==> src/rtl/alu_iter_unit.sv <==
// Iterative ALU: single-cycle logic/add/move/swap ops, shift-add multiplier and restoring divider.
// Define ALU_ITER_DIV_EN to build the divider; otherwise funct 0101 decodes as illegal.
module alu_iter_unit #(
  parameter int unsigned WIDTH = 16
) (
  input  logic             clk,
  input  logic             rst,
  input  logic             in_valid,
  output logic             in_ready,
  input  logic [1:0]       alu_op,
  input  logic [3:0]       funct,
  input  logic [WIDTH-1:0] op_a,
  input  logic [WIDTH-1:0] op_b,
  output logic             out_valid,
  input  logic             out_ready,
  output logic [WIDTH-1:0] result,
  output logic [WIDTH-1:0] result_hi,
  output logic             busy,
  output logic             div_zero,
  output logic             illegal
);

  localparam int unsigned CNT_W = (WIDTH > 1) ? $clog2(WIDTH) : 1;

`ifdef ALU_ITER_DIV_EN
  typedef enum logic [1:0] {
    S_IDLE = 2'd0,
    S_MUL  = 2'd1,
    S_DIV  = 2'd2,
    S_DONE = 2'd3
  } state_e;
`else
  typedef enum logic [1:0] {
    S_IDLE = 2'd0,
    S_MUL  = 2'd1,
    S_DONE = 2'd3
  } state_e;
`endif

  state_e             state_q, state_d;
  logic [CNT_W-1:0]   cnt_q, cnt_d;
  logic [WIDTH-1:0]   hi_q, hi_d;
  logic [WIDTH-1:0]   lo_q, lo_d;
  logic [WIDTH-1:0]   b_q, b_d;
  logic [WIDTH-1:0]   result_q, result_d;
  logic [WIDTH-1:0]   result_hi_q, result_hi_d;
  logic               out_valid_q, out_valid_d;
  logic               illegal_q, illegal_d;
  logic               last_iter;

  // Multiplier step: conditionally add multiplicand into the high half, then shift {carry,hi,lo} right.
  logic [WIDTH:0]     mul_sum;
  logic [WIDTH-1:0]   mul_hi_nxt;
  logic [WIDTH-1:0]   mul_lo_nxt;

  always_comb begin
    if (lo_q[0]) begin
      mul_sum = (WIDTH+1)'(hi_q) + (WIDTH+1)'(b_q);
    end else begin
      mul_sum = (WIDTH+1)'(hi_q);
    end
    mul_hi_nxt = mul_sum[WIDTH:1];
    mul_lo_nxt = {mul_sum[0], lo_q[WIDTH-1:1]};
  end

`ifdef ALU_ITER_DIV_EN
  // Restoring divider step: hi holds the partial remainder, lo shifts dividend out and quotient in.
  logic               div_zero_q, div_zero_d;
  logic [WIDTH:0]     div_sh;
  logic               div_ge;
  logic [WIDTH-1:0]   div_hi_nxt;
  logic [WIDTH-1:0]   div_lo_nxt;

  always_comb begin
    div_sh = {hi_q, lo_q[WIDTH-1]};
    div_ge = (div_sh >= (WIDTH+1)'(b_q));
    if (div_ge) begin
      div_hi_nxt = div_sh[WIDTH-1:0] - b_q;
    end else begin
      div_hi_nxt = div_sh[WIDTH-1:0];
    end
    div_lo_nxt = {lo_q[WIDTH-2:0], div_ge};
  end

  assign div_zero = div_zero_q;
`else
  assign div_zero = 1'b0;
`endif

  assign last_iter = (cnt_q == CNT_W'(WIDTH - 1));

  // State and datapath registers.
  always_ff @(posedge clk or posedge rst) begin
    if (rst) begin
      state_q     <= S_IDLE;
      cnt_q       <= '0;
      hi_q        <= '0;
      lo_q        <= '0;
      b_q         <= '0;
      result_q    <= '0;
      result_hi_q <= '0;
      out_valid_q <= 1'b0;
      illegal_q   <= 1'b0;
`ifdef ALU_ITER_DIV_EN
      div_zero_q  <= 1'b0;
`endif
    end else begin
      state_q     <= state_d;
      cnt_q       <= cnt_d;
      hi_q        <= hi_d;
      lo_q        <= lo_d;
      b_q         <= b_d;
      result_q    <= result_d;
      result_hi_q <= result_hi_d;
      out_valid_q <= out_valid_d;
      illegal_q   <= illegal_d;
`ifdef ALU_ITER_DIV_EN
      div_zero_q  <= div_zero_d;
`endif
    end
  end

  // Next-state and datapath update.
  always_comb begin
    state_d     = state_q;
    cnt_d       = cnt_q;
    hi_d        = hi_q;
    lo_d        = lo_q;
    b_d         = b_q;
    result_d    = result_q;
    result_hi_d = result_hi_q;
    out_valid_d = out_valid_q;
    illegal_d   = illegal_q;
`ifdef ALU_ITER_DIV_EN
    div_zero_d  = div_zero_q;
`endif

    case (state_q)
      S_IDLE: begin
        if (in_valid) begin
          // Single-cycle ops are the common case; iterative ops override the target state.
          state_d     = S_DONE;
          out_valid_d = 1'b1;
          cnt_d       = '0;
          result_d    = '0;
          result_hi_d = '0;
          unique case (alu_op)
            2'b00: result_d = op_a & op_b;
            2'b11: result_d = op_a | op_b;
            2'b10: result_d = op_a + op_b;
            2'b01: begin
              case (funct)
                4'b0000: result_d = op_a + op_b;
                4'b0001: result_d = op_a - op_b;
                4'b0100: begin
                  state_d     = S_MUL;
                  out_valid_d = 1'b0;
                  hi_d        = '0;
                  lo_d        = op_a;
                  b_d         = op_b;
                end
`ifdef ALU_ITER_DIV_EN
                4'b0101: begin
                  if (op_b == '0) begin
                    result_d    = '1;
                    result_hi_d = op_a;
                    div_zero_d  = 1'b1;
                  end else begin
                    state_d     = S_DIV;
                    out_valid_d = 1'b0;
                    hi_d        = '0;
                    lo_d        = op_a;
                    b_d         = op_b;
                  end
                end
`endif
                4'b0111: result_d = op_b;
                4'b1000: begin
                  result_d    = op_b;
                  result_hi_d = op_a;
                end
                default: illegal_d = 1'b1;
              endcase
            end
          endcase
        end
      end

      S_MUL: begin
        hi_d  = mul_hi_nxt;
        lo_d  = mul_lo_nxt;
        cnt_d = cnt_q + CNT_W'(1);
        if (last_iter) begin
          state_d     = S_DONE;
          out_valid_d = 1'b1;
          cnt_d       = '0;
          result_d    = mul_lo_nxt;
          result_hi_d = mul_hi_nxt;
        end
      end

`ifdef ALU_ITER_DIV_EN
      S_DIV: begin
        hi_d  = div_hi_nxt;
        lo_d  = div_lo_nxt;
        cnt_d = cnt_q + CNT_W'(1);
        if (last_iter) begin
          state_d     = S_DONE;
          out_valid_d = 1'b1;
          cnt_d       = '0;
          result_d    = div_lo_nxt;
          result_hi_d = div_hi_nxt;
        end
      end
`endif

      S_DONE: begin
        if (out_ready) begin
          state_d     = S_IDLE;
          out_valid_d = 1'b0;
          illegal_d   = 1'b0;
`ifdef ALU_ITER_DIV_EN
          div_zero_d  = 1'b0;
`endif
        end
      end

      default: state_d = S_IDLE;
    endcase
  end

  assign in_ready  = (state_q == S_IDLE);
  assign busy      = (state_q != S_IDLE);
  assign out_valid = out_valid_q;
  assign result    = result_q;
  assign result_hi = result_hi_q;
  assign illegal   = illegal_q;

endmodule
==> config.mk <==
export PLATFORM = ihp-sg13g2
export DESIGN_NAME = alu_iter_unit
export DESIGN_NICKNAME = d
export VERILOG_FILES = /design/src/rtl/alu_iter_unit.sv
export SDC_FILE = /design/constraint.sdc
export NUM_CORES = 1
export LEC_CHECK = 0
export ABC_CLOCK_PERIOD_IN_PS = 5500
export BUFFER_PORTS_ARGS = -buffer_cell sg13g2_buf_2
export CORE_ASPECT_RATIO = 2
export CORE_UTILIZATION = 64
export DETAILED_ROUTE_END_ITERATION = 6
export PLACE_DENSITY = 0.87
export RECOVER_POWER = 50
export SLEW_MARGIN = 20
export SYNTH_ARGS = -nofsm -noshare
export SYNTH_HDL_FRONTEND = slang
export SYNTH_SLANG_ARGS = --single-unit
==> constraint.sdc <==
create_clock -name clk -period 5.5 [get_ports clk]
set_input_delay 0.825 -clock clk [delete_from_list [all_inputs] [get_ports clk]]
set_output_delay 0.825 -clock clk [all_outputs]
set_load 0.02 [all_outputs]
==> run metrics, run 1 <==
CTS Hold Bufs 0; Pre-antenna DRT Iters 5; FF-to-FF Start hi_q[0]; maxcap violations 0; Final Cycle Share 50.5%; Final Hold Fails 0; Fin Clk Skew 0.0102 ns; Die Height 232 um; CP arrival 2.95 ns; CP endpoint kind flop; HP Class reg2reg; Critical Path Slowest Stage Cell nand4_1; Final Critical Period 2.78 ns; failing checks max-fanout violations; num rows 51; Req. time, crit path 5.67 ns; most common cell after layout, fill and taps aside nand2_1; Reg2Reg Depth 11; worst r2r dst result_hi[14]; Post-Synthesis Cell Area 0.0124 mm2; Die ar. 0.0310 mm2; CP Cell Sequence buf_2 -> buf_1 -> and2_1 -> a221oi_1 -> nor2_2 -> a221oi_1 -> or4_1 -> nand4_1 -> or4_1 -> and4_1 -> mux2_1 -> and4_1 -> a22oi_1; I/O Buffers 77; VDD IR-drop max 0.00248 V; Post-DRT Antenna Nets 0; routed vias 7002; antenna diode count 0; # Post-CTS Setup Buffers 0; Seq cells post-synth 88; wire per inst 27.2 um; worst-path fanout max 8; CTS H-tree lvls 4; hold depth 2; DRC Markers 0; PwrDens 200 mW/mm2; Max Root-Sink Buffers 2; worst hold path endpoint result[11]; Main synth FF type dfrbpq_1; Fillers 945; pin count of the biggest net entering global routing 17; post-synth net total 949; worst-skew pair later-pin latency 0.30 ns; share of layout cells above drive strength 1 6.79%; R2R setup slack 3.18 ns; Avg Cell Area, Syn 13.7 um2; Final Slew Violations 0; slew margin rel. 82.3%; vias in the first global route 6380; worst-margin pin slew 0.445 ns; Iteration-0 DRC Markers 580; initial antenna violation count 0; highest-count cells in the layout ignoring fill and taps 132 x nand2_1, 110 x buf_1, 109 x o21ai_1; unrepaired setup endpoints after global routing false; total grt overflow 0; Total GRT Usage 12.0%; first-pass GRT wire length 42.4 mm; status finished with violations; Setup violations, final 0; Initial Util 65.8%; clk root buf buf_8; hold slack 0.277 ns; startpoint types input port; Clock Pin Slew Worst Setup and Hold Paths 0.03 ns; critical path buffer and inverter count 2; core area 0.0189 mm2; well tap count 0; register area share after synthesis 34.7%; count of yosys warnings during synthesis 1; setup TNS 0 ns; Detail Placement HPWL 21.1 mm; final WL 27.2 mm; TritonCTS Buffers 17; max-fanout violation count 1; # IOs 79; Peak Freq 360 MHz; Synth cell types 37; worst min-delay path startpoint result[11]; Cells after Synth 907; routability cong. 0.506; CTS tree done; number of gates resized after cts 0; layout net count 1037; Pleak 412 nW; P&R area growth vs syn 7.96%; Worst path max stage delay 0.33 ns; clock sinks 88; WS Path Type in2reg; crit-path leading delay family simple AND/OR/NAND/NOR gates; Via density 7.00; Die X 134 um
[how the worst max path moves through the flow]
stage / to / slack [ns] / start / cells after the start
2_1_floorplan: b_q[0] / 2.95 / rst / 1
3_3_place_gp: result[15] / 2.56 / op_b[5] / 13
3_5_place_dp: result[15] / 2.48 / op_b[5] / 13
4_1_cts: result[15] / 2.80 / op_b[5] / 13
5_1_grt: result[15] / 2.67 / op_b[5] / 13
6_report: result[15] / 2.72 / op_b[5] / 13
[final cells by class]
class                           instances  area (um2)  area share (%)
Multi-Input combinational cell        690        6890            51.3
Inverter                               46         252            1.88
Tie cell                                1        7.26          0.0541
Sequential cell                        88        4310            32.1
Clock buffer                           17         749            5.58
Clock inverter                          8        43.5           0.324
Timing Repair Buffer                  151        1170            8.72
[worst min-delay path: stages (launching register included)]
cell	delay (ns)
dfrbpq_1	0.17
nand2_1	0.03
o21ai_1	0.04
[flip-flops by register name, indices dropped and copies added (netlist names)]
register,count
state_q,2
illegal,1
result_hi,16
b_q,16
hi_q,16
result,16
out_valid,1
lo_q,16
cnt_q,4
[per-layer routing]
| metal | global-route usage, % | wire length, um |
|---|---|---|
| Metal2 | 33.3 | 14200 |
| Metal3 | 15.3 | 10000 |
| Metal4 | 1.42 | 2940 |
| Metal5 | 0 | 26 |
[kinds of logic (layout without fill, tap and decap cells)]
group | after synthesis | after routing | share of synthesized area, %
flip-flops | 88 | 88 | 34.7
buffers and inverters | 128 | 222 | 9.87
AO/OA/AOI/OAI | 278 | 278 | 23.3
XOR/XNOR | 42 | 42 | 4.90
other | 1 | 1 | 0.0584
multiplexers | 22 | 22 | 3.21
AND/OR/NAND/NOR | 348 | 348 | 24.0
[power breakdown]
group | internal (W) | switching, W
Sequential | 0.00117 | 0.000110
Combinational | 0.000273 | 0.000484
Clock | 0.000439 | 0.000205
[Yosys cell counts, types with 4 or more instances]
cell        n  area, um2
or2_1      13        118
nand3_1    23        209
buf_2       8       72.6
or3_1       6       76.2
nor3_1     25        227
xor2_1     20        290
a221oi_1   28        406
a21o_1     43        546
buf_8      17        401
inv_1      45        245
nor2b_1    13        118
and4_1      4       58.1
a21oi_1    65        590
nand2_1   132        958
nand2b_1   28        254
o21ai_1   109        989
xnor2_1    22        319
nor2_1     55        399
nor3_2      4       65.3
dfrbpq_1   88       4310
mux2_1     22        399
and2_1     18        163
buf_1      45        327
buf_4      12        174
nand4_1     4       43.5
a22oi_1    32        347
or4_1       4       58.1
and3_1      9        114
[per-stage QoR]
stage / instances / instance area (um2) / utilization, % / setup slack (ns) / power [W]
after floorplan: 907 / 12400 / - / 2.95 / 0.00182
after global placement: 976 / 12700 / 67.2 / 2.56 / 0.00202
after detailed placement: 976 / 12700 / 67.2 / 2.48 / 0.00205
after CTS: 1001 / 13500 / 71.4 / 2.80 / 0.00270
after global routing: 1001 / 13400 / 71.1 / 2.67 / 0.00280
final: 1001 / 13400 / 71.1 / 2.72 / 0.00268
No activity file was read; power rests on OpenSTA's default activity.
==> inputs of run 2 (changes only) <==
--- a/config.mk
+++ b/config.mk
@@ -5,12 +5,12 @@
 export SDC_FILE = /design/constraint.sdc
 export NUM_CORES = 1
 export LEC_CHECK = 0
-export ABC_CLOCK_PERIOD_IN_PS = 5500
+export ABC_CLOCK_PERIOD_IN_PS = 2300
 export BUFFER_PORTS_ARGS = -buffer_cell sg13g2_buf_2
 export CORE_ASPECT_RATIO = 2
-export CORE_UTILIZATION = 64
+export CORE_UTILIZATION = 55
 export DETAILED_ROUTE_END_ITERATION = 6
-export PLACE_DENSITY = 0.87
+export PLACE_DENSITY = 0.79
 export RECOVER_POWER = 50
 export SLEW_MARGIN = 20
 export SYNTH_ARGS = -nofsm -noshare
==> constraint.sdc (replaced) <==
create_clock -name clk -period 2.3 [get_ports clk]
set_input_delay 0.345 -clock clk [delete_from_list [all_inputs] [get_ports clk]]
set_output_delay 0.345 -clock clk [all_outputs]
set_load 0.02 [all_outputs]
==> run metrics, run 2 (synthesized netlist as in run 1, its figures left out) <==
Metal2 WL 15.1 mm (+6.3%); Pre-antenna DRT Iters 4 (-1); Total GRT Usage 11.0% (-0.97 points); PwrDens 473 mW/mm2 (+140%); routed vias 6964 (-0.54%); Worst path max stage delay 0.27 ns (-0.06 ns); max-fanout violation count 1 (unchanged); Peak Freq 478 MHz; Die Height 248 um (+6.7%); wire per inst 27.4 um (+0.65%); worst min-delay path startpoint out_ready; startpoint types flop; crit-path most repeated cell a221oi_1; Req. time, crit path 2.47 ns (-3.20 ns); Total Power 0.00644 W (+140%); WL Metal4 2.22 mm (-24%); total grt overflow 0 (unchanged); routability cong. 0.508 (+0.47%); CP endpoint kind flop; status finished with violations; Initial Util 56.6% (-9.2 points); # Post-CTS Setup Buffers 0 (unchanged); P&R area growth vs syn 9.59%; VDD IR-drop max 0.00580 V (+130%); Max Root-Sink Buffers 2 (unchanged); CTS tree done; worst-path fanout max 4 (-4); clk root buf buf_8; CP Cell Sequence a22oi_1 -> a221oi_1 -> nor3_2 -> a22oi_1 -> o21ai_1 -> and4_1 -> a221oi_1 -> nor2_1 -> mux2_1 -> a221oi_1 -> o21ai_1; DRC Markers 0 (unchanged); crit path from hi_q[0]; Final Cycle Share 91.0%; first-pass GRT wire length 43.9 mm (+3.4%); vias in the first global route 6475 (+1.5%); core area 0.0220 mm2 (+16%); share of layout cells above drive strength 1 7.71% (+0.92 points); maxcap violations 0 (unchanged); Via density 6.80 (-2.8%); I/O Buffers 77 (unchanged); clock sinks 88 (unchanged); Final Critical Period 2.09 ns; Fin Clk Skew 0.00584 ns (-0.00433 ns); Clock Pin Slew Worst Setup and Hold Paths 0.03 ns (about the same); Detail Placement HPWL 22.5 mm (+6.6%); # IOs 79 (unchanged); TritonCTS Buffers 17 (unchanged); Post-DRT Antenna Nets 0 (unchanged); layout net count 1060 (+2.2%); WS Path Type reg2reg; Setup violations, final 0 (unchanged); number of gates resized after cts 0 (unchanged); slew margin rel. 83.5% (+1.2 points); routed wl Metal3 10.7 mm (+6.5%); Iteration-0 DRC Markers 669 (+15%); num rows 55 (+7.8%); CP arrival 2.26 ns (-0.69 ns); Critical Path Slowest Stage Cell and4_1; unrepaired setup endpoints after global routing false; worst-skew pair later-pin latency 0.29 ns (about the same); Final Slew Violations 0 (unchanged); well tap count 0 (unchanged); Pleak 579 nW (+41%); Die X 141 um (+5.8%); failing checks max-fanout violations; FF-to-FF Start hi_q[0]; CTS Hold Bufs 0 (unchanged); Die ar. 0.0350 mm2 (+13%); antenna diode count 0 (unchanged); worst-margin pin slew 0.414 ns (-0.0306 ns); Final Hold Fails 0 (unchanged); pin count of the biggest net entering global routing 17 (unchanged); initial antenna violation count 0 (unchanged); final core utilization 62.0% (-9.0 points); final WL 28.1 mm (+3.0%); CTS H-tree lvls 4 (unchanged); setup TNS 0 ns (unchanged); most common cell after layout, fill and taps aside nand2_1; HP Class in2reg; highest-count cells in the layout ignoring fill and taps 132 x nand2_1, 122 x buf_1, 109 x o21ai_1
run 2: area by class of cell:
cell class / count / area [um2]
clock inverter: 8 / 43.5
multi-input combinational: 690 / 6890
sequential: 88 / 4310
timing repair buffer: 174 / 1370
tie: 1 / 7.26
clock buffer: 17 / 749
inverter: 46 / 252
fill: 1259 / 8330
run 2: power breakdown:
group | internal, W | switching [W]
clock network | 0.00105 | 0.000497
logic | 0.000680 | 0.00115
registers | 0.00280 | 0.000259
total | 0.00453 | 0.00191
run 2: path summary, 6_finish.rpt:
check / to / slack, ns / cells past startpoint
max: result_hi[14] / 0.21 / 11
min: state_q[0] / 0.20 / 2
max reg2reg: result_hi[14] / 0.21 / 11
min reg2reg: result_hi[1] / 0.28 / 2
max in group asynchronous: out_valid / 1.33 / 4
min in group asynchronous: b_q[12] / 0.54 / 3
run 2: per-stage QoR:
step,cells,hold WS (ns),setup slack [ns],instance area [um2]
2_1_floorplan,907,0.270,0.226,12400
3_3_place_gp,998,0.271,0.111,12900
3_5_place_dp,998,0.276,0.0767,12900
4_1_cts,1023,0.182,0.186,13700
5_1_grt,1024,0.180,0.0537,13600
6_report,1024,0.200,0.208,13600
run 2: worst max-delay path, delay by kind of cell (launching register included):
kind            cells  cell delay [ns]
compound gates      7             0.98
flops               1             0.22
mux                 1             0.19
simple gates        3             0.58
run 2: per-layer routing:
layer	part of all wire [%]	track usage, %	vias to the layer above
Metal2	54	30.6	3185
Metal1	-	-	3433
Metal3	38	14.6	344
Metal5	0.0036	0	-
Metal4	7.9	0.593	2
==> inputs of run 3 (changes only) <==
--- a/config.mk
+++ b/config.mk
@@ -9,6 +9,7 @@
 export BUFFER_PORTS_ARGS = -buffer_cell sg13g2_buf_2
 export CORE_ASPECT_RATIO = 2
 export CORE_UTILIZATION = 55
+export CTS_BUF_LIST = sg13g2_buf_16
 export DETAILED_ROUTE_END_ITERATION = 6
 export PLACE_DENSITY = 0.79
 export RECOVER_POWER = 50
@@ -16,3 +17,4 @@
 export SYNTH_ARGS = -nofsm -noshare
 export SYNTH_HDL_FRONTEND = slang
 export SYNTH_SLANG_ARGS = --single-unit
+export TNS_END_PERCENT = 50
==> run metrics, run 3 (synthesized netlist as in run 1, its figures left out) <==
CTS Hold Bufs 0 (unchanged); Clock Pin Slew Worst Setup and Hold Paths 0.03 ns (about the same); most common cell after layout, fill and taps aside nand2_1; Peak Freq 468 MHz (-2.1%); share of layout cells above drive strength 1 7.23% (-0.48 points); # IOs 79 (unchanged); total grt overflow 0 (unchanged); core area 0.0220 mm2 (unchanged); unrepaired setup endpoints after global routing false; startpoint types flop; HP Class reg2reg; Die Height 248 um (unchanged); wire per inst 27.4 um (-0.12%); # Post-CTS Setup Buffers 0 (unchanged); Die X 141 um (unchanged); CP arrival 2.23 ns (-0.03 ns); vias in the first global route 6471 (-0.062%); Critical Path Slowest Stage Cell and4_1; max-fanout violation count 1 (unchanged); status finished with violations; number of gates resized after cts 0 (unchanged); pin count of the biggest net entering global routing 17 (unchanged); CP endpoint kind flop; final WL 28.0 mm (-0.22%); P&R area growth vs syn 9.63% (about the same); Die ar. 0.0350 mm2 (unchanged); Iteration-0 DRC Markers 731 (+9.3%); Metal2 WL 15.0 mm (-0.83%); Total GRT Usage 11.1% (+0.020 points); clock sinks 88 (unchanged); VDD IR-drop max 0.00577 V (-0.55%); routed wl Metal3 10.6 mm (-0.52%); well tap count 0 (unchanged); WS Path Type reg2reg; maxcap violations 0 (unchanged); setup TNS 0 ns (unchanged); Final Critical Period 2.14 ns (+0.0445 ns); initial antenna violation count 0 (unchanged); slew margin rel. 82.7% (-0.75 points); WL Metal4 2.34 mm (+5.4%); Detail Placement HPWL 22.5 mm (unchanged); worst min-delay path startpoint result_hi[1]; worst-path fanout max 4 (unchanged); CTS tree done; FF-to-FF Start hi_q[0]; CP Cell Sequence a22oi_1 -> a221oi_1 -> nor3_2 -> a22oi_1 -> o21ai_1 -> and4_1 -> a221oi_1 -> nor2_1 -> mux2_1 -> a221oi_1 -> o21ai_1; routability cong. 0.508 (unchanged); crit-path most repeated cell a221oi_1; Setup violations, final 0 (unchanged); crit path from hi_q[0]; CTS H-tree lvls 4 (unchanged); final core utilization 62.1% (about the same); Initial Util 56.6% (unchanged); Pre-antenna DRT Iters 4 (unchanged); Final Cycle Share 92.9% (+1.9 points); num rows 55 (unchanged); clk root buf buf_16; Final Slew Violations 0 (unchanged); worst-skew pair later-pin latency 0.22 ns (-0.07 ns); Final Hold Fails 0 (unchanged); PwrDens 473 mW/mm2 (+0.16%); Pleak 579 nW (about the same); Max Root-Sink Buffers 2 (unchanged); fin cells 1023 (-0.098%); placed cells 998 (unchanged); Post-DRT Antenna Nets 0 (unchanged); layout net count 1059 (-0.094%); Fin Clk Skew 0.00680 ns (+0.000956 ns); first-pass GRT wire length 43.9 mm (about the same); antenna diode count 0 (unchanged); highest-count cells in the layout ignoring fill and taps 132 x nand2_1, 126 x buf_1, 109 x o21ai_1; failing checks max-fanout violations; worst-margin pin slew 0.433 ns (+0.0189 ns); Via density 6.78 (-0.36%); Req. time, crit path 2.39 ns (-0.08 ns); DRC Markers 0 (unchanged); Worst path max stage delay 0.27 ns (about the same); I/O Buffers 77 (unchanged); routed vias 6932 (-0.46%); TritonCTS Buffers 17 (unchanged); top layer in use Metal4
-- run 3: worst max-delay path, delay by kind of cell, from the launching register on --
kind / cells / cell delay, ns
simple gates: 3 / 0.60
flops: 1 / 0.21
compound gates: 7 / 1.02
mux: 1 / 0.19
-- run 3: power by group --
group | switching (W) | internal (W) | total [W]
combinational | 0.00115 | 0.000672 | 0.00182
sequential | 0.000259 | 0.00280 | 0.00306
clock | 0.000499 | 0.00108 | 0.00158
-- run 3: worst paths after layout --
path | to | slack [ns] | cells past startpoint
setup / recovery | result_hi[14] | 0.16 | 11
hold / removal | result_hi[1] | 0.28 | 2
setup reg to reg | result_hi[14] | 0.16 | 11
hold reg to reg | result_hi[1] | 0.28 | 2
max in group asynchronous | out_valid | 1.25 | 4
min in group asynchronous | hi_q[13] | 0.61 | 3
-- run 3: layout make-up --
| type | count | area [um2] |
|---|---|---|
| Clock buffer | 17 | 771 |
| Multi-Input combinational cell | 690 | 6890 |
| Sequential cell | 88 | 4310 |
| Inverter | 46 | 252 |
| Tie cell | 1 | 7.26 |
| Clock inverter | 8 | 43.5 |
| Timing Repair Buffer | 173 | 1360 |
| Fill cell | 1258 | 8330 |
-- run 3: per-stage QoR --
stage,hold WS [ns],instance area [um2],total power (W),setup WS [ns]
detailed placement,0.276,12900,0.00493,0.0767
CTS,0.260,13700,0.00652,0.188
global placement,0.271,12900,0.00488,0.111
global route,0.250,13600,0.00678,0.00912
finish,0.277,13600,0.00645,0.163
floorplan,0.270,12400,0.00436,0.226
-- run 3: per-layer routing --
metal   GRT usage, %  vias to the layer above
Metal1             -                     3431
Metal2          30.8                     3165
Metal3          14.6                      336
Metal4         0.529                        0
Metal5             0                        -
